The PDK used here is ASAP7 with modified .lib files: the timing, capacitance and power values were changed, while the .lef, .gds and wire RC files are unchanged. All results below are for the modified .lib, and differ from what the original PDK gives.

--- src/rtl/proc_feeder_pkg.sv ---
// proc_feeder_pkg: state encoding, opcodes and decode helper shared by the instruction feeder
package proc_feeder_pkg;

    typedef enum logic [2:0] {
        IDLE,
        FETCH,
        ISSUE,
        IMM,
        WAIT_DONE,
        HALTED,
        ERROR
`ifdef FEEDER_SINGLE_STEP_EN
        , STEP_WAIT
`endif
    } state_t;

    localparam logic [2:0] OP_MV   = 3'b000;
    localparam logic [2:0] OP_MVI  = 3'b001;
    localparam logic [2:0] OP_ADD  = 3'b010;
    localparam logic [2:0] OP_SUB  = 3'b011;
    localparam logic [2:0] OP_HALT = 3'b111;

    function automatic logic is_two_word(input logic [2:0] opcode, input logic [2:0] mvi_op);
        return opcode == mvi_op;
    endfunction

endpackage

--- src/rtl/proc_instr_feeder_if.sv ---
// proc_instr_feeder_if: loader, start/done handshake and status bundle (Step exists with FEEDER_SINGLE_STEP_EN)
interface proc_instr_feeder_if #(parameter int AW = 5);

    logic          Load_we;
    logic [AW-1:0] Load_addr;
    logic [8:0]    Load_data;
    logic          Start;
    logic          Done;
`ifdef FEEDER_SINGLE_STEP_EN
    logic          Step;
`endif
    logic [8:0]    DIN;
    logic          Run;
    logic          Busy;
    logic          Halted;
    logic          Error;
    logic [AW-1:0] PC;
    logic [7:0]    InstrCount;

    modport master (
        input  Load_we, Load_addr, Load_data, Start, Done,
`ifdef FEEDER_SINGLE_STEP_EN
        input  Step,
`endif
        output DIN, Run, Busy, Halted, Error, PC, InstrCount
    );

    modport slave (
        output Load_we, Load_addr, Load_data, Start, Done,
`ifdef FEEDER_SINGLE_STEP_EN
        output Step,
`endif
        input  DIN, Run, Busy, Halted, Error, PC, InstrCount
    );

endinterface

--- src/rtl/feeder_prog_mem.sv ---
// feeder_prog_mem: DEPTH x 9 program RAM, synchronous write, registered read with enable
module feeder_prog_mem #(
    parameter int DEPTH = 32,
    parameter int AW    = $clog2(DEPTH)
) (
    input  logic          clk,
    input  logic          we,
    input  logic [AW-1:0] wr_addr,
    input  logic [8:0]    wr_data,
    input  logic          re,
    input  logic [AW-1:0] rd_addr,
    output logic [8:0]    rd_data
);

    logic [8:0] mem [DEPTH];

    // write port and registered read port; rd_data holds while re is low
    always_ff @(posedge clk) begin
        if (we) mem[wr_addr] <= wr_data;
        if (re) rd_data <= mem[rd_addr];
    end

endmodule

--- src/rtl/proc_instr_feeder.sv ---
// proc_instr_feeder: plays a stored program into the processor via Run/Done with a watchdog; FEEDER_SINGLE_STEP_EN adds Step gating
module proc_instr_feeder
    import proc_feeder_pkg::*;
#(
    parameter int         DEPTH   = 32,
    parameter int         AW      = $clog2(DEPTH),
    parameter int         TIMEOUT = 15,
    parameter logic [2:0] MVI_OP  = OP_MVI,
    parameter logic [2:0] HALT_OP = OP_HALT
) (
    input logic Clock,
    input logic Reset,
    proc_instr_feeder_if.master bus
);

    localparam int WW = $clog2(TIMEOUT + 1);

`ifdef FEEDER_SINGLE_STEP_EN
    localparam state_t AFTER_DONE = STEP_WAIT;
`else
    localparam state_t AFTER_DONE = FETCH;
`endif

    state_t        state, nxt;
    logic [AW-1:0] pc;
    logic [7:0]    cnt;
    logic [WW-1:0] wd;
    logic [8:0]    din_q;
    logic [8:0]    rd_data;
    logic [AW-1:0] rd_addr;
    logic          re, we, run, busy, launch, waiting, fresh;

    wire [2:0] op      = rd_data[8:6];
    wire       is_halt = op == HALT_OP;
    wire       two     = is_two_word(op, MVI_OP);
    // the watchdog holds the cycle count since Run, so this fires TIMEOUT cycles after Run
    wire       expired = wd == WW'(TIMEOUT - 1);

    feeder_prog_mem #(.DEPTH(DEPTH), .AW(AW)) u_mem (
        .clk     (Clock),
        .we      (we),
        .wr_addr (bus.Load_addr),
        .wr_data (bus.Load_data),
        .re      (re),
        .rd_addr (rd_addr),
        .rd_data (rd_data)
    );

    // state register
    always_ff @(posedge Clock) state <= Reset ? IDLE : nxt;

    // next-state logic; Done is only looked at in the states after Run
    always_comb begin
        nxt = state;
        unique case (state)
            IDLE, HALTED, ERROR: nxt = bus.Start ? FETCH : state;
            FETCH:               nxt = ISSUE;
            ISSUE:               nxt = is_halt ? HALTED : two ? IMM : WAIT_DONE;
            IMM, WAIT_DONE:      nxt = bus.Done ? AFTER_DONE : expired ? ERROR : WAIT_DONE;
`ifdef FEEDER_SINGLE_STEP_EN
            STEP_WAIT:           nxt = bus.Step ? FETCH : STEP_WAIT;
`endif
            default:             nxt = IDLE;
        endcase
    end

    // outputs and memory controls decoded from the current state
    always_comb begin
        busy           = !(state inside {IDLE, HALTED, ERROR});
        launch         = bus.Start && !busy;
        waiting        = state inside {IMM, WAIT_DONE};
        run            = state == ISSUE && !is_halt;
        fresh          = run || state == IMM;
        re             = state == FETCH || (run && two);
        rd_addr        = state == FETCH ? pc : pc + 1'b1;
        we             = bus.Load_we && state == IDLE;
        bus.Run        = run;
        bus.DIN        = fresh ? rd_data : din_q;
        bus.Busy       = busy;
        bus.Halted     = state == HALTED;
        bus.Error      = state == ERROR;
        bus.PC         = pc;
        bus.InstrCount = cnt;
    end

    // PC, instruction counter, watchdog and held DIN word
    always_ff @(posedge Clock) begin
        if (Reset) begin
            pc    <= '0;
            cnt   <= '0;
            wd    <= '0;
            din_q <= '0;
        end else begin
            if (launch) begin
                pc  <= '0;
                cnt <= '0;
            end
            if (state == ISSUE) wd <= WW'(1);
            else if (waiting) wd <= wd + WW'(1);
            if (run && two) pc <= pc + 1'b1;
            if (waiting && bus.Done) begin
                pc  <= pc + 1'b1;
                cnt <= (cnt == 8'hFF) ? cnt : cnt + 8'd1;
            end
            if (fresh) din_q <= rd_data;
        end
    end

endmodule

--- src/flat_wrapper.sv ---
// flat-port wrapper written by rule: the top's interface ports become plain ports
module proc_instr_feeder_flat import proc_feeder_pkg::*;
#(
    parameter int         DEPTH   = 32,
    parameter int         AW      = $clog2(DEPTH),
    parameter int         TIMEOUT = 15,
    parameter logic [2:0] MVI_OP  = OP_MVI,
    parameter logic [2:0] HALT_OP = OP_HALT
)
  (Clock, Reset, bus_Load_we, bus_Load_addr, bus_Load_data, bus_Start, bus_Done, bus_DIN, bus_Run, bus_Busy, bus_Halted, bus_Error, bus_PC, bus_InstrCount);
  proc_instr_feeder_if #(.AW(AW)) bus_i ();
  input logic Clock;
  input logic Reset;
  input wire logic [$bits(bus_i.Load_we)-1:0] bus_Load_we;
  input wire logic [$bits(bus_i.Load_addr)-1:0] bus_Load_addr;
  input wire logic [$bits(bus_i.Load_data)-1:0] bus_Load_data;
  input wire logic [$bits(bus_i.Start)-1:0] bus_Start;
  input wire logic [$bits(bus_i.Done)-1:0] bus_Done;
  output wire logic [$bits(bus_i.DIN)-1:0] bus_DIN;
  output wire logic [$bits(bus_i.Run)-1:0] bus_Run;
  output wire logic [$bits(bus_i.Busy)-1:0] bus_Busy;
  output wire logic [$bits(bus_i.Halted)-1:0] bus_Halted;
  output wire logic [$bits(bus_i.Error)-1:0] bus_Error;
  output wire logic [$bits(bus_i.PC)-1:0] bus_PC;
  output wire logic [$bits(bus_i.InstrCount)-1:0] bus_InstrCount;
  assign bus_i.Load_we = bus_Load_we;
  assign bus_i.Load_addr = bus_Load_addr;
  assign bus_i.Load_data = bus_Load_data;
  assign bus_i.Start = bus_Start;
  assign bus_i.Done = bus_Done;
  assign bus_DIN = bus_i.DIN;
  assign bus_Run = bus_i.Run;
  assign bus_Busy = bus_i.Busy;
  assign bus_Halted = bus_i.Halted;
  assign bus_Error = bus_i.Error;
  assign bus_PC = bus_i.PC;
  assign bus_InstrCount = bus_i.InstrCount;
  proc_instr_feeder #(.DEPTH(DEPTH), .AW(AW), .TIMEOUT(TIMEOUT), .MVI_OP(MVI_OP), .HALT_OP(HALT_OP)) u_core (.Clock(Clock), .Reset(Reset), .bus(bus_i));
endmodule
--- config.mk ---
export PLATFORM = asap7
export DESIGN_NAME = proc_instr_feeder_flat
export DESIGN_NICKNAME = d
export VERILOG_FILES = /design/src/rtl/proc_feeder_pkg.sv /design/src/rtl/proc_instr_feeder_if.sv /design/src/rtl/feeder_prog_mem.sv /design/src/rtl/proc_instr_feeder.sv /design/src/flat_wrapper.sv
export SDC_FILE = /design/constraint.sdc
export NUM_CORES = 1
export LEC_CHECK = 0
export ABC_AREA = 1
export BUFFER_PORTS_ARGS = -buffer_cell BUFx2_ASAP7_75t_R
export CAP_MARGIN = 20
export CORE_ASPECT_RATIO = 1.75
export CORE_UTILIZATION = 60
export CORNER = WC
export DETAILED_ROUTE_END_ITERATION = 7
export PLACE_DENSITY_LB_ADDON = 0.08
export REMOVE_ABC_BUFFERS = 1
export SLEW_MARGIN = 40
export SYNTH_ARGS = -nofsm -noshare
export SYNTH_HDL_FRONTEND = slang
export SYNTH_SLANG_ARGS = --single-unit
export WC_NLDM_LIB_FILES = /design/modified/asap7sc7p5t_AO_RVT_SS_nldm_211120.lib /design/modified/asap7sc7p5t_INVBUF_RVT_SS_nldm_220122.lib /design/modified/asap7sc7p5t_OA_RVT_SS_nldm_211120.lib /design/modified/asap7sc7p5t_SIMPLE_RVT_SS_nldm_211120.lib /design/modified/asap7sc7p5t_SEQ_RVT_SS_nldm_220123.lib
--- constraint.sdc ---
# times in ps, capacitances in fF
create_clock -name Clock -period 805 [get_ports Clock]
set_input_delay 80.5 -clock Clock [delete_from_list [all_inputs] [get_ports Clock]]
set_output_delay 80.5 -clock Clock [all_outputs]
set_load 1 [all_outputs]
--- asap7_excerpts/config.mk ---
# Excerpt of asap7/config.mk
# The design's config.mk overrides what is set with ?=.
export DONT_USE_CELLS          = *x1p*_ASAP7* *xp*_ASAP7*
export DONT_USE_CELLS          += SDF* ICG*
export PLACE_DENSITY ?= 0.60
export MIN_ROUTING_LAYER       ?= M2
export MIN_CLK_ROUTING_LAYER   ?= M4
export MAX_ROUTING_LAYER       ?= M7
--- asap7_excerpts/tech.lef ---
# Excerpt of asap7/lef/asap7_tech_1x_201209.lef
LAYER M2
  TYPE ROUTING ;
  DIRECTION HORIZONTAL ;
  WIDTH 0.018 ;
  PITCH 0.045 0.036 ;
END M2
LAYER M3
  TYPE ROUTING ;
  DIRECTION VERTICAL ;
  PITCH 0.036 ;
  WIDTH 0.018 ;
END M3
LAYER M4
  TYPE ROUTING ;
  DIRECTION HORIZONTAL ;
  PITCH 0.048 ;
  WIDTH 0.024 ;
END M4
LAYER M5
  TYPE ROUTING ;
  DIRECTION VERTICAL ;
  PITCH 0.048 ;
  WIDTH 0.024 ;
END M5
LAYER M6
  TYPE ROUTING ;
  DIRECTION HORIZONTAL ;
  PITCH 0.064 ;
  WIDTH 0.032 ;
END M6
LAYER M7
  TYPE ROUTING ;
  DIRECTION VERTICAL ;
  PITCH 0.064 ;
  WIDTH 0.032 ;
  TYPE ROUTING ;
  DIRECTION VERTICAL ;
END M7
# Excerpt of asap7/lef/asap7sc7p5t_28_R_1x_220121a.lef
SITE asap7sc7p5t
  CLASS CORE ;
  SIZE 0.054 BY 0.270 ;
END asap7sc7p5t
--- asap7_excerpts/setRC.tcl ---
# Excerpt of asap7/setRC.tcl
# Resistance in kohm and capacitance in fF, per um of wire. Final timing uses extracted values instead.
set_layer_rc -layer M2 -resistance 4.62311E-02 -capacitance 1.84542E-01
set_layer_rc -layer M3 -resistance 3.63251E-02 -capacitance 1.53955E-01
set_layer_rc -layer M4 -resistance 2.03083E-02 -capacitance 1.89434E-01
set_layer_rc -layer M5 -resistance 1.93005E-02 -capacitance 1.71593E-01
set_layer_rc -layer M6 -resistance 1.18619E-02 -capacitance 1.76146E-01
set_layer_rc -layer M7 -resistance 1.25311E-02 -capacitance 1.47030E-01
set_wire_rc -signal -resistance 3.23151E-02 -capacitance 1.73323E-01
set_wire_rc -clock -resistance 5.13971E-02 -capacitance 1.44549E-01
--- asap7_excerpts/modified/cells.lib ---
/* modified .lib: these are not the original PDK's values */
/* An excerpt, not the whole library; the values are the modified ones that the flow read. It holds,
   for a selection of cell families, the type with the most instances after synthesis of the first
   run. Some cells of the worst setup path after layout of the first run are included. Some of that
   path's arcs have their delay table, with only the index points near the path's slews and loads.
   Of an arc's conditions, only those that set its delay on the path are kept. Further tables are
   examples, with their first few index points only. All files have the units and conditions of the
   first. Other cells, attributes and tables are omitted. */
/* /design/modified/asap7sc7p5t_AO_RVT_SS_nldm_211120.lib (modified) */
library (asap7sc7p5t_AO_RVT_SS_nldm_211120) {
  delay_model : table_lookup;
  capacitive_load_unit (1,ff);
  leakage_power_unit : "1pW";
  time_unit : "1ps";
  voltage_unit : "1V";
  input_threshold_pct_fall : 50;
  input_threshold_pct_rise : 50;
  nom_voltage : 0.63;
  output_threshold_pct_fall : 50;
  output_threshold_pct_rise : 50;
  slew_lower_threshold_pct_fall : 10;
  slew_lower_threshold_pct_rise : 10;
  slew_upper_threshold_pct_fall : 90;
  slew_upper_threshold_pct_rise : 90;
  lu_table_template (delay_template_7x7_x1) {
    variable_1 : input_net_transition;
    variable_2 : total_output_net_capacitance;
  }
  power_lut_template (power_template_7x7_x1) {
    variable_1 : input_transition_time;
    variable_2 : total_output_net_capacitance;
  }
  cell (AO21x1_ASAP7_75t_R) {
    area : 0.08748;
    leakage_power () {
      value : 1547.7;
    }
    pin (Y) {
      direction : output;
      function : "(A1 * A2) + (B)";
      timing () {
        related_pin : "A1";
        timing_sense : positive_unate;
        timing_type : combinational;
        cell_rise (delay_template_7x7_x1) {
          index_1 ("5, 10");
          index_2 ("0.72, 1.44");
          values ( \
            "32.3801, 39.2704", \
            "34.0371, 40.9315" \
          );
        }
      }
      internal_power () {
        related_pin : "B";
        when : "(!A1 * !A2)";
        rise_power (power_template_7x7_x1) {
          index_1 ("5, 10");
          index_2 ("0.72, 1.44");
          values ( \
            "0.127154, 0.131325", \
            "0.123471, 0.127803" \
          );
        }
      }
    }
    pin (A1) {
      direction : input;
      capacitance : 0.493926;
    }
    pin (A2) {
      direction : input;
      capacitance : 0.507122;
    }
    pin (B) {
      direction : input;
      capacitance : 0.507975;
    }
  }
}
/* /design/modified/asap7sc7p5t_INVBUF_RVT_SS_nldm_220122.lib (modified) */
library (asap7sc7p5t_INVBUF_RVT_SS_nldm_211120) {
  lu_table_template (delay_template_7x7_x1) {
    variable_1 : input_net_transition;
    variable_2 : total_output_net_capacitance;
  }
  cell (BUFx2_ASAP7_75t_R) {
    area : 0.0729;
    leakage_power () {
      value : 1320.13;
    }
    pin (Y) {
      direction : output;
      function : "A";
      timing () {
        related_pin : "A";
        timing_sense : positive_unate;
        timing_type : combinational;
        cell_rise (delay_template_7x7_x1) {
          index_1 ("10, 20, 40");
          index_2 ("1.44, 2.88");
          values ( \
            "29.4607, 35.4207", \
            "33.4846, 39.3908", \
            "41.1062, 47.0354" \
          );
        }
      }
    }
    pin (A) {
      direction : input;
      capacitance : 0.48624;
    }
  }
  cell (INVx1_ASAP7_75t_R) {
    area : 0.04374;
    leakage_power () {
      value : 516.225;
    }
    pin (Y) {
      direction : output;
      function : "!A";
    }
    pin (A) {
      direction : input;
      capacitance : 0.71767;
    }
  }
  cell (INVx2_ASAP7_75t_R) {
    area : 0.05832;
    pin (Y) {
      direction : output;
      function : "!A";
      timing () {
        related_pin : "A";
        timing_sense : negative_unate;
        timing_type : combinational;
        cell_fall (delay_template_7x7_x1) {
          index_1 ("20, 40");
          index_2 ("2.88, 5.76");
          values ( \
            "24.522, 34.7644", \
            "33.3356, 46.0047" \
          );
        }
      }
    }
    pin (A) {
      direction : input;
      capacitance : 1.37561;
    }
  }
}
/* /design/modified/asap7sc7p5t_OA_RVT_SS_nldm_211120.lib (modified) */
library (asap7sc7p5t_OA_RVT_SS_nldm_211120) {
  lu_table_template (delay_template_7x7_x1) {
    variable_1 : input_net_transition;
    variable_2 : total_output_net_capacitance;
  }
  cell (OA21x2_ASAP7_75t_R) {
    area : 0.10206;
    pin (Y) {
      direction : output;
      function : "(A1 * B) + (A2 * B)";
      timing () {
        related_pin : "B";
        timing_sense : positive_unate;
        timing_type : combinational;
        when : "(A1 * !A2)";
        cell_rise (delay_template_7x7_x1) {
          index_1 ("10, 20, 40");
          index_2 ("1.44, 2.88");
          values ( \
            "33.0628, 38.9033", \
            "35.5904, 41.4421", \
            "40.5894, 46.4377" \
          );
        }
      }
    }
    pin (A1) {
      direction : input;
      capacitance : 0.697687;
    }
    pin (A2) {
      direction : input;
      capacitance : 0.738377;
    }
    pin (B) {
      direction : input;
      capacitance : 0.722987;
    }
  }
  cell (OAI21x1_ASAP7_75t_R) {
    area : 0.11664;
    leakage_power () {
      value : 2081.04;
    }
    pin (Y) {
      direction : output;
      function : "(!A1 * !A2) + (!B)";
    }
    pin (A1) {
      direction : input;
      capacitance : 1.39841;
    }
    pin (A2) {
      direction : input;
      capacitance : 1.18914;
    }
    pin (B) {
      direction : input;
      capacitance : 1.58788;
    }
  }
}
/* /design/modified/asap7sc7p5t_SIMPLE_RVT_SS_nldm_211120.lib (modified) */
library (asap7sc7p5t_SIMPLE_RVT_SS_nldm_211120) {
  lu_table_template (delay_template_7x7_x1) {
    variable_1 : input_net_transition;
    variable_2 : total_output_net_capacitance;
  }
  power_lut_template (power_template_7x7_x1) {
    variable_1 : input_transition_time;
    variable_2 : total_output_net_capacitance;
  }
  cell (AND3x1_ASAP7_75t_R) {
    area : 0.08748;
    leakage_power () {
      value : 1764.13;
    }
    pin (Y) {
      direction : output;
      function : "(A * B * C)";
    }
    pin (A) {
      direction : input;
      capacitance : 0.532208;
    }
    pin (B) {
      direction : input;
      capacitance : 0.495799;
    }
    pin (C) {
      direction : input;
      capacitance : 0.495033;
    }
  }
  cell (AND3x4_ASAP7_75t_R) {
    area : 0.20412;
    pin (Y) {
      direction : output;
      function : "(A * B * C)";
      timing () {
        related_pin : "A";
        timing_sense : positive_unate;
        timing_type : combinational;
        cell_rise (delay_template_7x7_x1) {
          index_1 ("40, 80, 160");
          index_2 ("2.88, 5.76");
          values ( \
            "44.1625, 50.3648", \
            "53.6051, 59.8263", \
            "66.3004, 72.6461" \
          );
        }
      }
    }
    pin (A) {
      direction : input;
      capacitance : 0.901761;
    }
    pin (B) {
      direction : input;
      capacitance : 0.861011;
    }
    pin (C) {
      direction : input;
      capacitance : 0.891916;
    }
  }
  cell (NAND2x1_ASAP7_75t_R) {
    area : 0.08748;
    leakage_power () {
      value : 591.542;
    }
    pin (Y) {
      direction : output;
      function : "(!A) + (!B)";
      timing () {
        related_pin : "B";
        timing_sense : negative_unate;
        timing_type : combinational;
        cell_rise (delay_template_7x7_x1) {
          index_1 ("10, 20, 40");
          index_2 ("0.72, 1.44");
          values ( \
            "14.7988, 20.0481", \
            "18.6009, 23.6589", \
            "24.4918, 31.151" \
          );
        }
      }
    }
    pin (A) {
      direction : input;
      capacitance : 1.19312;
    }
    pin (B) {
      direction : input;
      capacitance : 1.19253;
    }
  }
  cell (NOR2x1_ASAP7_75t_R) {
    area : 0.08748;
    leakage_power () {
      value : 852.094;
    }
    pin (Y) {
      direction : output;
      function : "(!A * !B)";
      internal_power () {
        related_pin : "B";
        rise_power (power_template_7x7_x1) {
          index_1 ("5, 10");
          index_2 ("0.72, 1.44, 2.88");
          values ( \
            "0.306198, 0.310654, 0.313101", \
            "0.297988, 0.303333, 0.307805" \
          );
        }
      }
    }
    pin (A) {
      direction : input;
      capacitance : 0.996617;
    }
    pin (B) {
      direction : input;
      capacitance : 1.01299;
    }
  }
  cell (NOR2x2_ASAP7_75t_R) {
    area : 0.1458;
    pin (Y) {
      direction : output;
      function : "(!A * !B)";
      timing () {
        related_pin : "B";
        timing_sense : negative_unate;
        timing_type : combinational;
        cell_fall (delay_template_7x7_x1) {
          index_1 ("40, 80, 160");
          index_2 ("1.44, 2.88");
          values ( \
            "29.0696, 36.3867", \
            "39.2927, 49.5079", \
            "54.0378, 68.1845" \
          );
        }
      }
    }
    pin (A) {
      direction : input;
      capacitance : 1.91874;
    }
    pin (B) {
      direction : input;
      capacitance : 2.04285;
    }
  }
  cell (OR3x1_ASAP7_75t_R) {
    area : 0.08748;
    leakage_power () {
      value : 697.009;
    }
    pin (Y) {
      direction : output;
      function : "(A) + (B) + (C)";
      timing () {
        related_pin : "A";
        timing_sense : positive_unate;
        timing_type : combinational;
        cell_rise (delay_template_7x7_x1) {
          index_1 ("5, 10, 20");
          index_2 ("0.72, 1.44, 2.88");
          values ( \
            "19.2508, 24.1277, 33.4729", \
            "20.996, 25.8969, 35.2861", \
            "24.4764, 29.3513, 38.6338" \
          );
        }
      }
    }
    pin (A) {
      direction : input;
      capacitance : 0.702949;
    }
    pin (B) {
      direction : input;
      capacitance : 0.653956;
    }
    pin (C) {
      direction : input;
      capacitance : 0.654623;
    }
  }
  cell (XOR2x2_ASAP7_75t_R) {
    area : 0.16038;
    leakage_power () {
      value : 4213.16;
    }
    pin (Y) {
      direction : output;
      function : "(A * !B) + (!A * B)";
      timing () {
        related_pin : "A";
        timing_sense : positive_unate;
        timing_type : combinational;
        when : "!B";
        cell_rise (delay_template_7x7_x1) {
          index_1 ("5, 10, 20");
          index_2 ("1.44, 2.88, 5.76");
          values ( \
            "39.5239, 46.8292, 59.4163", \
            "41.2666, 48.5564, 61.1346", \
            "44.2688, 51.5583, 64.1162" \
          );
        }
      }
    }
    pin (A) {
      direction : input;
      capacitance : 1.08449;
    }
    pin (B) {
      direction : input;
      capacitance : 1.15348;
    }
  }
}
/* /design/modified/asap7sc7p5t_SEQ_RVT_SS_nldm_220123.lib (modified) */
library (asap7sc7p5t_SEQ_RVT_SS_nldm_220123) {
  lu_table_template (delay_template_7x7) {
    variable_1 : input_net_transition;
    variable_2 : total_output_net_capacitance;
  }
  power_lut_template (passive_power_template_7x1) {
    variable_1 : input_transition_time;
  }
  cell (DFFHQNx1_ASAP7_75t_R) {
    area : 0.2916;
    leakage_power () {
      value : 3966.78;
    }
    pin (QN) {
      direction : output;
      function : "IQN";
      timing () {
        related_pin : "CLK";
        timing_sense : non_unate;
        timing_type : rising_edge;
        cell_fall (delay_template_7x7) {
          index_1 ("10, 20, 40, 80");
          index_2 ("0.72, 1.44, 2.88");
          values ( \
            "93.3982, 104.359, 121.639", \
            "98.175, 109.136, 126.404", \
            "107.193, 118.149, 135.42", \
            "121.237, 132.181, 149.445" \
          );
        }
      }
    }
    pin (CLK) {
      direction : input;
      capacitance : 0.473436;
      internal_power () {
        when : "(!D * !QN)";
        fall_power (passive_power_template_7x1) {
          index_1 ("5, 10, 20");
          values ( \
            "0.496432, 0.494119, 0.489612" \
          );
        }
      }
    }
    pin (D) {
      direction : input;
      capacitance : 0.55621;
    }
    ff (IQN,IQNN) {
      clocked_on : "CLK";
      next_state : "!D";
    }
  }
}
(results with the modified .lib)
=== Use of the excerpt's cells after synthesis of the first run ===
{| class="wikitable"
|+ Cells by type
! cell !! count !! area of all instances (sq um)
|-
| DFFHQNx1 || 326 || 95.062
|-
| NOR2x1 || 301 || 26.331
|-
| AO21x1 || 300 || 26.244
|-
| AND3x1 || 206 || 18.021
|-
| OAI21x1 || 111 || 12.947
|-
| OR3x1 || 85 || 7.436
|-
| BUFx2 || 73 || 5.322
|-
| NAND2x1 || 70 || 6.124
|-
| INVx1 || 46 || 2.012
|-
| NOR2x2 || 33 || 4.811
|-
| OA21x2 || 24 || 2.449
|-
| INVx2 || 7 || 0.408
|-
| XOR2x2 || 6 || 0.962
|-
| other types (20) || 270 || 31.099
|-
| total || 1858 || 239.229
|}

=== Worst setup path after layout of the first run, arc by arc ===
With extracted wires. A load is pins plus wire; the timer also models wire resistance, so a delay can differ from the table's value at that load.

* Path type: register to output
* Launch clock arrival: 141.1 ps

{| class="wikitable"
|+ Arc by arc
! cell !! pins !! edges !! wire delay to the input (ps) !! input slew (ps) !! fanout !! load (fF) !! arc delay (ps) !! arrival at the output (ps)
|-
| DFFHQNx1 || CLK to QN || rise to fall || 0.0 || 26.8 || 3 || 2.30 || 122.3 || 263.4
|-
| BUFx3 || A to Y || fall to fall || 0.3 || 65.8 || 4 || 4.20 || 56.0 || 319.7
|-
| INVx1 || A to Y || fall to rise || 0.4 || 26.7 || 3 || 2.48 || 42.5 || 362.6
|-
| AND3x4 || A to Y || rise to rise || 0.3 || 61.6 || 5 || 5.06 || 53.7 || 416.6
|-
| INVx2 || A to Y || rise to fall || 0.7 || 30.6 || 2 || 2.97 || 29.4 || 446.7
|-
| NOR2x2 || B to Y || fall to rise || 0.2 || 31.9 || 2 || 2.68 || 33.5 || 480.5
|-
| NOR2x2 || B to Y || rise to fall || 0.2 || 42.7 || 2 || 2.05 || 32.9 || 513.5
|-
| BUFx6f || A to Y || fall to fall || 0.2 || 36.4 || 7 || 7.32 || 43.8 || 557.6
|-
| BUFx6f || A to Y || fall to fall || 0.8 || 23.0 || 7 || 7.30 || 38.7 || 597.0
|-
| NAND2x1 || B to Y || fall to rise || 0.8 || 22.6 || 1 || 0.85 || 20.3 || 618.2
|-
| OA21x2 || B to Y || rise to rise || 0.1 || 33.9 || 2 || 1.29 || 38.4 || 656.6
|-
| BUFx2 || A to Y || rise to rise || 0.1 || 19.1 || 1 || 1.27 || 32.4 || 689.1
|}

* Data arrival time: 689.3 ps
* Data required time: 724.5 ps
* Path slack: 35.2 ps

(results with the modified .lib)
==> results.cfg, run 1 <==
[sta]
finalHoldViolCount = 0
fin_worst_skew_ps = 17.3
period_share_pct = 95.6
rsz0062_at_grt = no
maxSlewHeadroom_pct = 41.4
setup_viol = 0
worstMarginPinSlew_ps = 188
fmax_mhz = 1300
fin_crit_ps = 770
slew_viol_final = 0

[power_and_ir_drop]
power.density_nw_per_um2 = 9210
switchingPower_mw = 0.739
clockPowerShare_pct = 11.4
pwr-share-seq_pct = 39.7
ir_drop_mv = 3.56
internal-power_mw = 1.64
finalPower_mw = 2.38
p_sw_share_pct = 31.1
leakagePower_nw = 3150
combPwrFrac_pct = 48.9

[logic_synthesis]
syn_inst = 1858
ys_async_sr_fraction_pct = 0
seq_area_frac_synth_pct = 39.7
synth_seq_cells = 326
synth.distinct_cells = 33
netlist_area_sq_um = 239
synthFlopType = DFFHQNx1
ys_warn_count = 1
syn_avg_cell_area_sq_um = 0.129

[floorplan]
dieWidth_microns = 17.1
die_area_sq_um = 486
die_y_microns = 28.4
num_rows = 97
ioPinCount = 45
core_area_sq_um = 395
initial_core_util_pct = 60.6

[worst_setup_path]
worst-path-max-fanout = 7
critPathKind = reg2out
crit_start = u_core.state[1]
critPathArrivalTime_ps = 689
crit_chain = BUFx3 -> INVx1 -> AND3x4 -> INVx2 -> NOR2x2 -> NOR2x2 -> BUFx6f -> BUFx6f -> NAND2x1 -> OA21x2 -> BUFx2
crit_buf_inv = 6
crit_required_ps = 725
cpMaxStageDelayCell = DFFHQNx1
cp_slowest_stage_delay_ps = 122
start_kind = register
rr_startpoint = u_core.state[0]
crit_family = buffers and inverters
end_kind = primary output

[cells_and_area]
num_antenna_cells = 0
fin_cells = 2104
fin_nets = 1920
drive_gt1_share_pct = 16.8
area_growth_pct = 8.03

[outcome]
status = finished clean

[global_routing]
grt_pass1_vias = 14900
grt_pass1_wl_microns = 8390
track_usage_pct = 13.8
grt-ovfl-total = 0
grt_max_degree = 57

[cts]
clockBufferDepth = 3
clkTransAtPathRegs_ps = 27
cts.sinks = 326
cts_buffers = 18
cts_tree = done
ctsHtreeMaxLevel = 1
root_buffer = BUFx8
clk_latency_ps = 147

[drt]
dr_total_vias = 16600
drt-m2-wl_microns = 1900
post-route-drc-count = 0
m3_length_microns = 3070
drt_iter0_drc = 304
ant_nets = 0
wl_per_cell_microns = 2.64
viasPerCell = 7.88
drt_wl_total_microns = 5560
routed-wl-m4_microns = 483
firstDrtPassIters = 4

[min_path]
worstHoldStart = Reset
worst_hold_path_type = in2reg

[placement]
place_hpwl_microns = 3810
gp_congestion = 0.629
port_buffers = 44
dp.cells = 2063

[flow_run]
drv_cap = 0
[timing repair]
item,4_1_cts,5_1_grt
resized for setup,0,2
cloned,0,0
setup buffers,1,1
setup endpoints to repair,4,3
hold endpoints to repair,3,0
hold buffers,3,0
[final cells by class]
cell class              instances  area (sq um)
fillers                      2103           136
multi-input cells            1323           128
flip-flops and latches        326          95.1
repair buffers                176          20.2
clock buffers                  28          6.53
well taps                     194          5.66
inverters                      56          2.71
clock inverters                 1        0.0729
[cell families (layout without fill, tap and decap cells)]
logic type	count (synthesis)	count (layout)	synth area share, %
simple gates	737	737	28.0
buf+inv	209	261	6.72
compound gates	580	580	25.2
xor+xnor	6	6	0.402
flops	326	326	39.7
[registers in the layout, summed over array words and instances (netlist names)]
signal,flops
u_core.wd,4
u_core.bus.PC,5
u_core.bus.InstrCount,8
u_core.din_q,9
u_core.u_mem.mem,288
u_core.u_mem.rd_data,9
u_core.state,3
[worst paths after layout]
kind                                           endpoint  slack (ps)  cells past startpoint
worst min register to register  u_core.u_mem.rd_data[2]         125                      2
worst max register to register  u_core.u_mem.rd_data[6]          54                     13
worst min-delay path                    u_core.state[2]          27                      4
worst max-delay path                         bus_DIN[2]          35                     11
[cell usage after synthesis (2+ instances only)]
cell	instances	area share [%]
DFFHQNx1	326	40
OA21x2	24	1.0
AND3x1	206	7.5
BUFx6f	9	0.55
AND2x2	30	1.1
AOI21x1	114	5.6
INVx4	2	0.073
BUFx2	73	2.2
OAI21x1	111	5.4
OR3x1	85	3.1
NAND3x1	2	0.13
INVx1	46	0.84
NOR2x2	33	2.0
BUFx5	3	0.15
OR2x2	2	0.073
XOR2x2	6	0.40
AO21x1	300	11
INVx2	7	0.17
BUFx4	3	0.13
AOI211x1	28	2.0
NAND2x1	70	2.6
BUFx4f	9	0.44
NOR2x1	301	11
BUFx3	55	2.0
NAND2x2	5	0.30
[through the flow]
stage	TNS, ps	area [sq um]	hold slack [ps]	utilization (%)	setup WS, ps
after global placement	0	240	123	60.9	69.4
after floorplan	-4646	226	69.9	-	-577
final	0	258	26.7	65.5	35.2
after CTS	0	257	21.0	65.0	7.88
after detailed placement	0	250	123	63.3	38.5
after global routing	0	258	21.7	65.5	5.48
[cells in the final DEF (no fill, tap or decap), drive strengths merged]
cell type / netlist / layout
AOI22: 1 / 1
INV: 56 / 57
NAND2: 75 / 75
BUF: 153 / 204
OR4: 1 / 1
OA211: 1 / 1
NOR2: 334 / 334
OR3: 85 / 85
AO21: 301 / 301
AND3: 207 / 207
XOR2: 6 / 6
DFFHQN: 326 / 326
AOI21: 114 / 114
OA21: 24 / 24
AND2: 31 / 31
AOI211: 28 / 28
NAND3: 2 / 2
OAI21: 111 / 111
OR2: 2 / 2
[power by group through the flow]
stage / clock network, mW / logic, mW / registers [mW]
final: 0.270 / 1.16 / 0.945
after global routing: 0.282 / 1.20 / 0.955
after CTS: 0.271 / 1.15 / 0.944
after detailed placement: 0 / 1.15 / 0.960
after global placement: 0 / 1.13 / 0.958
after floorplan: 0 / 1.07 / 0.945
[worst reg2reg max path: cells and delay by family, from the launching register on]
kind | cells | stage delay [ps]
AOI/OAI and AO/OA | 3 | 82
and+or+nand+nor | 5 | 221
DFF | 1 | 145
buffers and inverters | 5 | 272
[layer usage]
layer	vias up	global-route usage (%)	share of wire, %
M7	-	0	0
M6	0	0	0
M5	0	2.33	2.0
M4	79	1.87	8.7
M3	918	32.3	55
M2	9208	29.8	34
M1	6364	-	-
No activity file was read; power rests on OpenSTA's default activity.
==> run 2: changes to the inputs <==
- CORE_UTILIZATION: 60 -> 51
(results with the modified .lib)
==> results.cfg, run 2 (synthesis gave the netlist of run 1 again) <==
[cells_and_area]
fin_nets = 1911
area_growth_pct = 7.68
seq_area_sq_um = 95.1
reg_top3 = u_core.u_mem.mem x288, u_core.din_q x9, u_core.u_mem.rd_data x9
num_antenna_cells = 0
drive_gt1_share_pct = 16.5
final_common_cell = DFFHQNx1
largest_reg_flops = 288
num-fill-cells = 2444
layout_common_cells = 326 x DFFHQNx1, 301 x NOR2x1, 300 x AO21x1
multi_input_area_sq_um = 128
top_register = u_core.u_mem.mem

[cts]
clockBufferDepth = 3
cts_buffers = 19
ctsHtreeMaxLevel = 1
cts_resized = 0
clk_latency_ps = 144
cts_tree = done
cts.sinks = 326
root_buffer = BUFx8
clkTransAtPathRegs_ps = 28

[sta]
period_share_pct = 95.2
maxSlewHeadroom_pct = 40.1
fmax_mhz = 1300
fin_crit_ps = 766
finalHoldViolCount = 0
tns_ps = 0
whs_ps = 12.9
rsz0062_at_grt = no
worstMarginPinSlew_ps = 192
fin_worst_skew_ps = 14.0
setup_viol = 0
slew_viol_final = 0

[flow_run]
drv_cap = 0

[drt]
firstDrtPassIters = 4
drt_iter0_drc = 270
drt_wl_total_microns = 5760
viasPerCell = 7.68
ant_nets = 0
wl_per_cell_microns = 2.73
dr_total_vias = 16200
post-route-drc-count = 0

[worst_setup_path]
start_kind = register
worst-path-max-fanout = 7
cpMaxStageDelayCell = DFFHQNx1
crit_chain = BUFx3 -> AND3x2 -> INVx2 -> NOR2x2 -> NOR2x2 -> BUFx6f -> BUFx4f -> NAND2x1 -> OA21x2 -> BUFx2
r2r_slack_ps = 57
cpMostUsedCell = NOR2x2
critPathArrivalTime_ps = 686
end_kind = primary output
cp_slowest_stage_delay_ps = 113
crit_required_ps = 725
critPathKind = reg2out

[outcome]
status = finished clean

[power_and_ir_drop]
power.density_nw_per_um2 = 9330
leakagePower_nw = 3100
ir_drop_mv = 4.53

[global_routing]
grt_max_degree = 50
grt-ovfl-total = 0
grt_pass1_wl_microns = 8580
track_usage_pct = 12.1
grt_pass1_vias = 14500

[floorplan]
core_area_sq_um = 462
die_y_microns = 30.7
initial_core_util_pct = 51.7
num_rows = 105
ioPinCount = 45
dieWidth_microns = 18.4
die_area_sq_um = 563

[placement]
port_buffers = 44
gp_congestion = 0.615
place_hpwl_microns = 3910

[min_path]
worst_hold_path_type = in2reg
## run 2: cell count changes in the layout (fill, tap and decap cells not counted), moves of 4 or more
cell	change
BUFx4f	+4
BUFx3	-15
BUFx12f	-4
BUFx16f	-4
BUFx6f	+4
## run 2: routing by layer
layer | track usage [%] | vias to the layer above | wire length (microns)
M4 | 1.37 | 71 | 360
M2 | 26.0 | 9121 | 2070
M7 | 0 | - | 0
M3 | 28.5 | 700 | 3230
M6 | 0 | 0 | 0
M1 | - | 6349 | -
M5 | 1.84 | 0 | 101
## run 2: repair_timing
action / in CTS / in global routing
setup buffers: 1 / 0
endpoints found under the setup margin: 4 / 0
hold buffers: 3 / 1
hold endpoints to repair: 3 / 6
## run 2: metrics by stage
step                instance area (sq um)  utilization, %  setup WS, ps  instances  power (mW)
finish                                258            55.7          38.7       2114        2.40
global route                          258            55.7          4.20       2114        2.47
CTS                                   256            55.4          29.5       2105        2.40
detailed placement                    248            53.7          81.2       2068        2.11
global placement                      240            51.9          85.4       2004        2.10
floorplan                             226               -          -577       1705        2.02
## run 2: critical path, delay by kind of cell (launching register included)
kind	cells	cell delay (ps)
buffers and inverters	5	218
AND/OR/NAND/NOR	4	171
flip-flops	1	113
AO/OA/AOI/OAI	1	38
## run 2: worst paths after layout
check	start	end	cells after the start
hold / removal	bus_Load_data[1]	u_core.u_mem.mem[1][1]	3
setup reg to reg	u_core.state[0]	u_core.u_mem.rd_data[6]	11
setup / recovery	u_core.state[2]	bus_DIN[5]	10
hold reg to reg	u_core.u_mem.rd_data[1]	u_core.u_mem.rd_data[1]	2
## run 2: area by class of cell
| cell class | count | share of cell area, % |
|---|---|---|
| sequential | 326 | 36.9 |
| timing repair buffer | 166 | 7.03 |
| clock inverter | 8 | 0.226 |
| clock buffer | 25 | 2.68 |
| multi-input combinational | 1323 | 49.7 |
| inverter | 56 | 1.06 |
| tap | 210 | 2.38 |
## run 2: power by group
group,total [mW],leakage [nW],internal (mW),switching (mW)
registers,0.944,1310,0.799,0.143
clock network,0.296,110,0.157,0.139
logic,1.16,1680,0.686,0.475
total,2.40,3100,1.64,0.758
==> run 3: changes to the inputs <==
- ABC_AREA: 1 -> unset
- SKIP_CTS_REPAIR_TIMING: unset -> 1
(results with the modified .lib)
==> results.cfg, run 3 <==
[outcome]
status = finished clean

[global_routing]
grt_pass1_vias = 14500
grt_max_degree = 48
track_usage_pct = 12.9
grt-ovfl-total = 0
grt_pass1_wl_microns = 8800

[floorplan]
num_rows = 104
die_y_microns = 30.3
ioPinCount = 45
core_area_sq_um = 453
dieWidth_microns = 18.2
initial_core_util_pct = 51.5
die_area_sq_um = 551

[worst_setup_path]
crit_chain = OR2x2 -> AO31x2 -> BUFx3 -> BUFx10 -> AO221x1 -> OA211x2 -> AO21x1 -> AO32x1 -> AOI21x1
critPathKind = reg2reg
start_kind = register
crit_required_ps = 923
critPathArrivalTime_ps = 900
crit_buf_inv = 2
cp_slowest_stage_delay_ps = 163
crit_family = compound AO/OA/AOI/OAI gates
rr_worst_depth = 9
r2r_slack_ps = 23
rr_startpoint = u_core.bus.PC[0]
worst-path-max-fanout = 19
cpMaxStageDelayCell = DFFHQNx2
end_kind = register
r2r-end = u_core.u_mem.rd_data[8]

[sta]
finalHoldViolCount = 0
worstMarginPinSlew_ps = 185
maxSlewHeadroom_pct = 42.2
fmax_mhz = 1280
whs_ps = 7.89
slew_viol_final = 0
fin_crit_ps = 782
fin_worst_skew_ps = 17.1
rsz0062_at_grt = no
setup_viol = 0
period_share_pct = 97.1

[cts]
cts_buffers = 19
root_buffer = BUFx8
ctsHtreeMaxLevel = 1
clk_latency_ps = 149
clkTransAtPathRegs_ps = 28
cts_tree = done
clockBufferDepth = 3
cts.sinks = 326

[flow_run]
drv_cap = 0

[logic_synthesis]
syn_inst = 1830
netlist_top_cells_area = DFFHQNx1 41%, AO21x1 14%, NOR2x1 11%
synth_top_area_cell = DFFHQNx1
synth.distinct_cells = 45
seq_area_frac_synth_pct = 40.7
synth_seq_cells = 326
synthFlopType = DFFHQNx1
yosys.area.top_type_share_pct = 40.7
netlist_area_sq_um = 233
syn_avg_cell_area_sq_um = 0.128
yosysMostFrequentCell = AO21x1
synthTopCellsByCount = 385 x AO21x1, 326 x DFFHQNx1, 295 x NOR2x1
ys_warn_count = 1
ys_async_sr_fraction_pct = 0

[cells_and_area]
fin_nets = 1784
largest_reg_flops = 288
multi_input_area_sq_um = 123
layout_common_cells = 385 x AO21x1, 322 x DFFHQNx1, 295 x NOR2x1
top_register = u_core.u_mem.mem
area_growth_pct = 3.67
drive_gt1_share_pct = 23.0
fin_cells = 1983
num-fill-cells = 2381
num_antenna_cells = 0
final_common_cell = AO21x1
seq_area_sq_um = 95.1
reg_top3 = u_core.u_mem.mem x288, u_core.din_q x9, u_core.u_mem.rd_data x9

[min_path]
min_to = u_core.state[2]
holdPathStages = 4
worstHoldStart = bus_Start
worst_hold_path_type = in2reg

[placement]
place_hpwl_microns = 4220
dp.cells = 1950
port_buffers = 44
gp_congestion = 0.606

[drt]
wl_per_cell_microns = 3.06
firstDrtPassIters = 4
drt_wl_total_microns = 6060
dr_total_vias = 16500
post-route-drc-count = 0
ant_nets = 0
drt_iter0_drc = 427
viasPerCell = 8.34

[power_and_ir_drop]
leakagePower_nw = 2970
ir_drop_mv = 3.91
power.density_nw_per_um2 = 6440
==> run 3: cell types whose count changed after synthesis, moves of 24 or more <==
| cell | before | now |
|---|---|---|
| NAND2x1 | 70 | 44 |
| AOI211x1 | 28 | 4 |
| AO221x1 | 0 | 37 |
| OA211x2 | 1 | 35 |
| AOI21x1 | 114 | 23 |
| BUFx3 | 55 | 10 |
| AND3x1 | 206 | 123 |
| NOR2x2 | 33 | 0 |
| OR3x1 | 85 | 30 |
| AND2x2 | 30 | 117 |
| OAI21x1 | 111 | 13 |
| AO21x1 | 300 | 385 |
| BUFx2 | 73 | 164 |
==> run 3: report_power, final <==
group	internal, mW	switching (mW)	leakage (nW)
Sequential	0.637	0.0901	1310
Clock	0.158	0.137	110
Combinational	0.364	0.170	1550
Total	1.16	0.397	2970
==> run 3: per-stage QoR <==
step | instance area (sq um) | power [mW] | setup WS, ps | TNS [ps] | utilization, %
after global routing | 242 | 1.59 | 13.8 | 0 | 53.4
after detailed placement | 234 | 1.27 | 41.3 | 0 | 51.7
after global placement | 234 | 1.27 | 47.0 | 0 | 51.5
final | 242 | 1.56 | 23.0 | 0 | 53.4
after CTS | 242 | 1.56 | 34.4 | 0 | 53.3
after floorplan | 220 | 1.20 | -651 | -5302 | -
==> run 3: worst register-to-register path, stage by stage, from the launching register on <==
cell and delay [ps]:
DFFHQNx2 163, OR2x2 64, AO31x2 81, BUFx3 80, BUFx10 71, AO221x1 69
OA211x2 60, AO21x1 58, AO32x1 77, AOI21x1 29
==> run 3: final cells by class <==
| class | instances | area share (%) |
|---|---|---|
| Inverter | 53 | 1.05 |
| Multi-Input combinational cell | 1273 | 50.6 |
| Clock inverter | 6 | 0.265 |
| Tap cell | 208 | 2.51 |
| Sequential cell | 326 | 39.3 |
| Timing Repair Buffer | 92 | 3.35 |
| Clock buffer | 25 | 2.89 |
==> run 3: how the worst max path moves through the flow <==
stage,startpoint,slack [ps],cells after the start,endpoint
2_1_floorplan,u_core.bus.PC[1],-651,8,u_core.u_mem.rd_data[3]
3_3_place_gp,u_core.bus.PC[0],47,8,u_core.u_mem.rd_data[5]
3_5_place_dp,u_core.bus.PC[0],41,9,u_core.u_mem.rd_data[8]
4_1_cts,u_core.bus.PC[0],34,9,u_core.u_mem.rd_data[8]
5_1_grt,u_core.bus.PC[0],14,9,u_core.u_mem.rd_data[8]
6_report,u_core.bus.PC[0],23,9,u_core.u_mem.rd_data[8]
==> run 3: logic make-up after synthesis <==
kind of cell,count (synthesis),synth area share (%)
AOI/OAI and AO/OA,612,27.1
buffers and inverters,231,6.79
xor gates and xnor gates,8,0.550
adders and majority gates,6,0.337
and+or+nand+nor,647,24.5
DFF,326,40.7
==> run 3: routing by layer <==
layer / track usage, % / routed length [microns] / part of all wire (%)
M6: 0 / 0 / 0
M5: 2.15 / 121 / 2.0
M7: 0 / 0 / 0
M4: 1.78 / 459 / 7.6
M3: 29.9 / 3320 / 55
M2: 28.0 / 2160 / 36
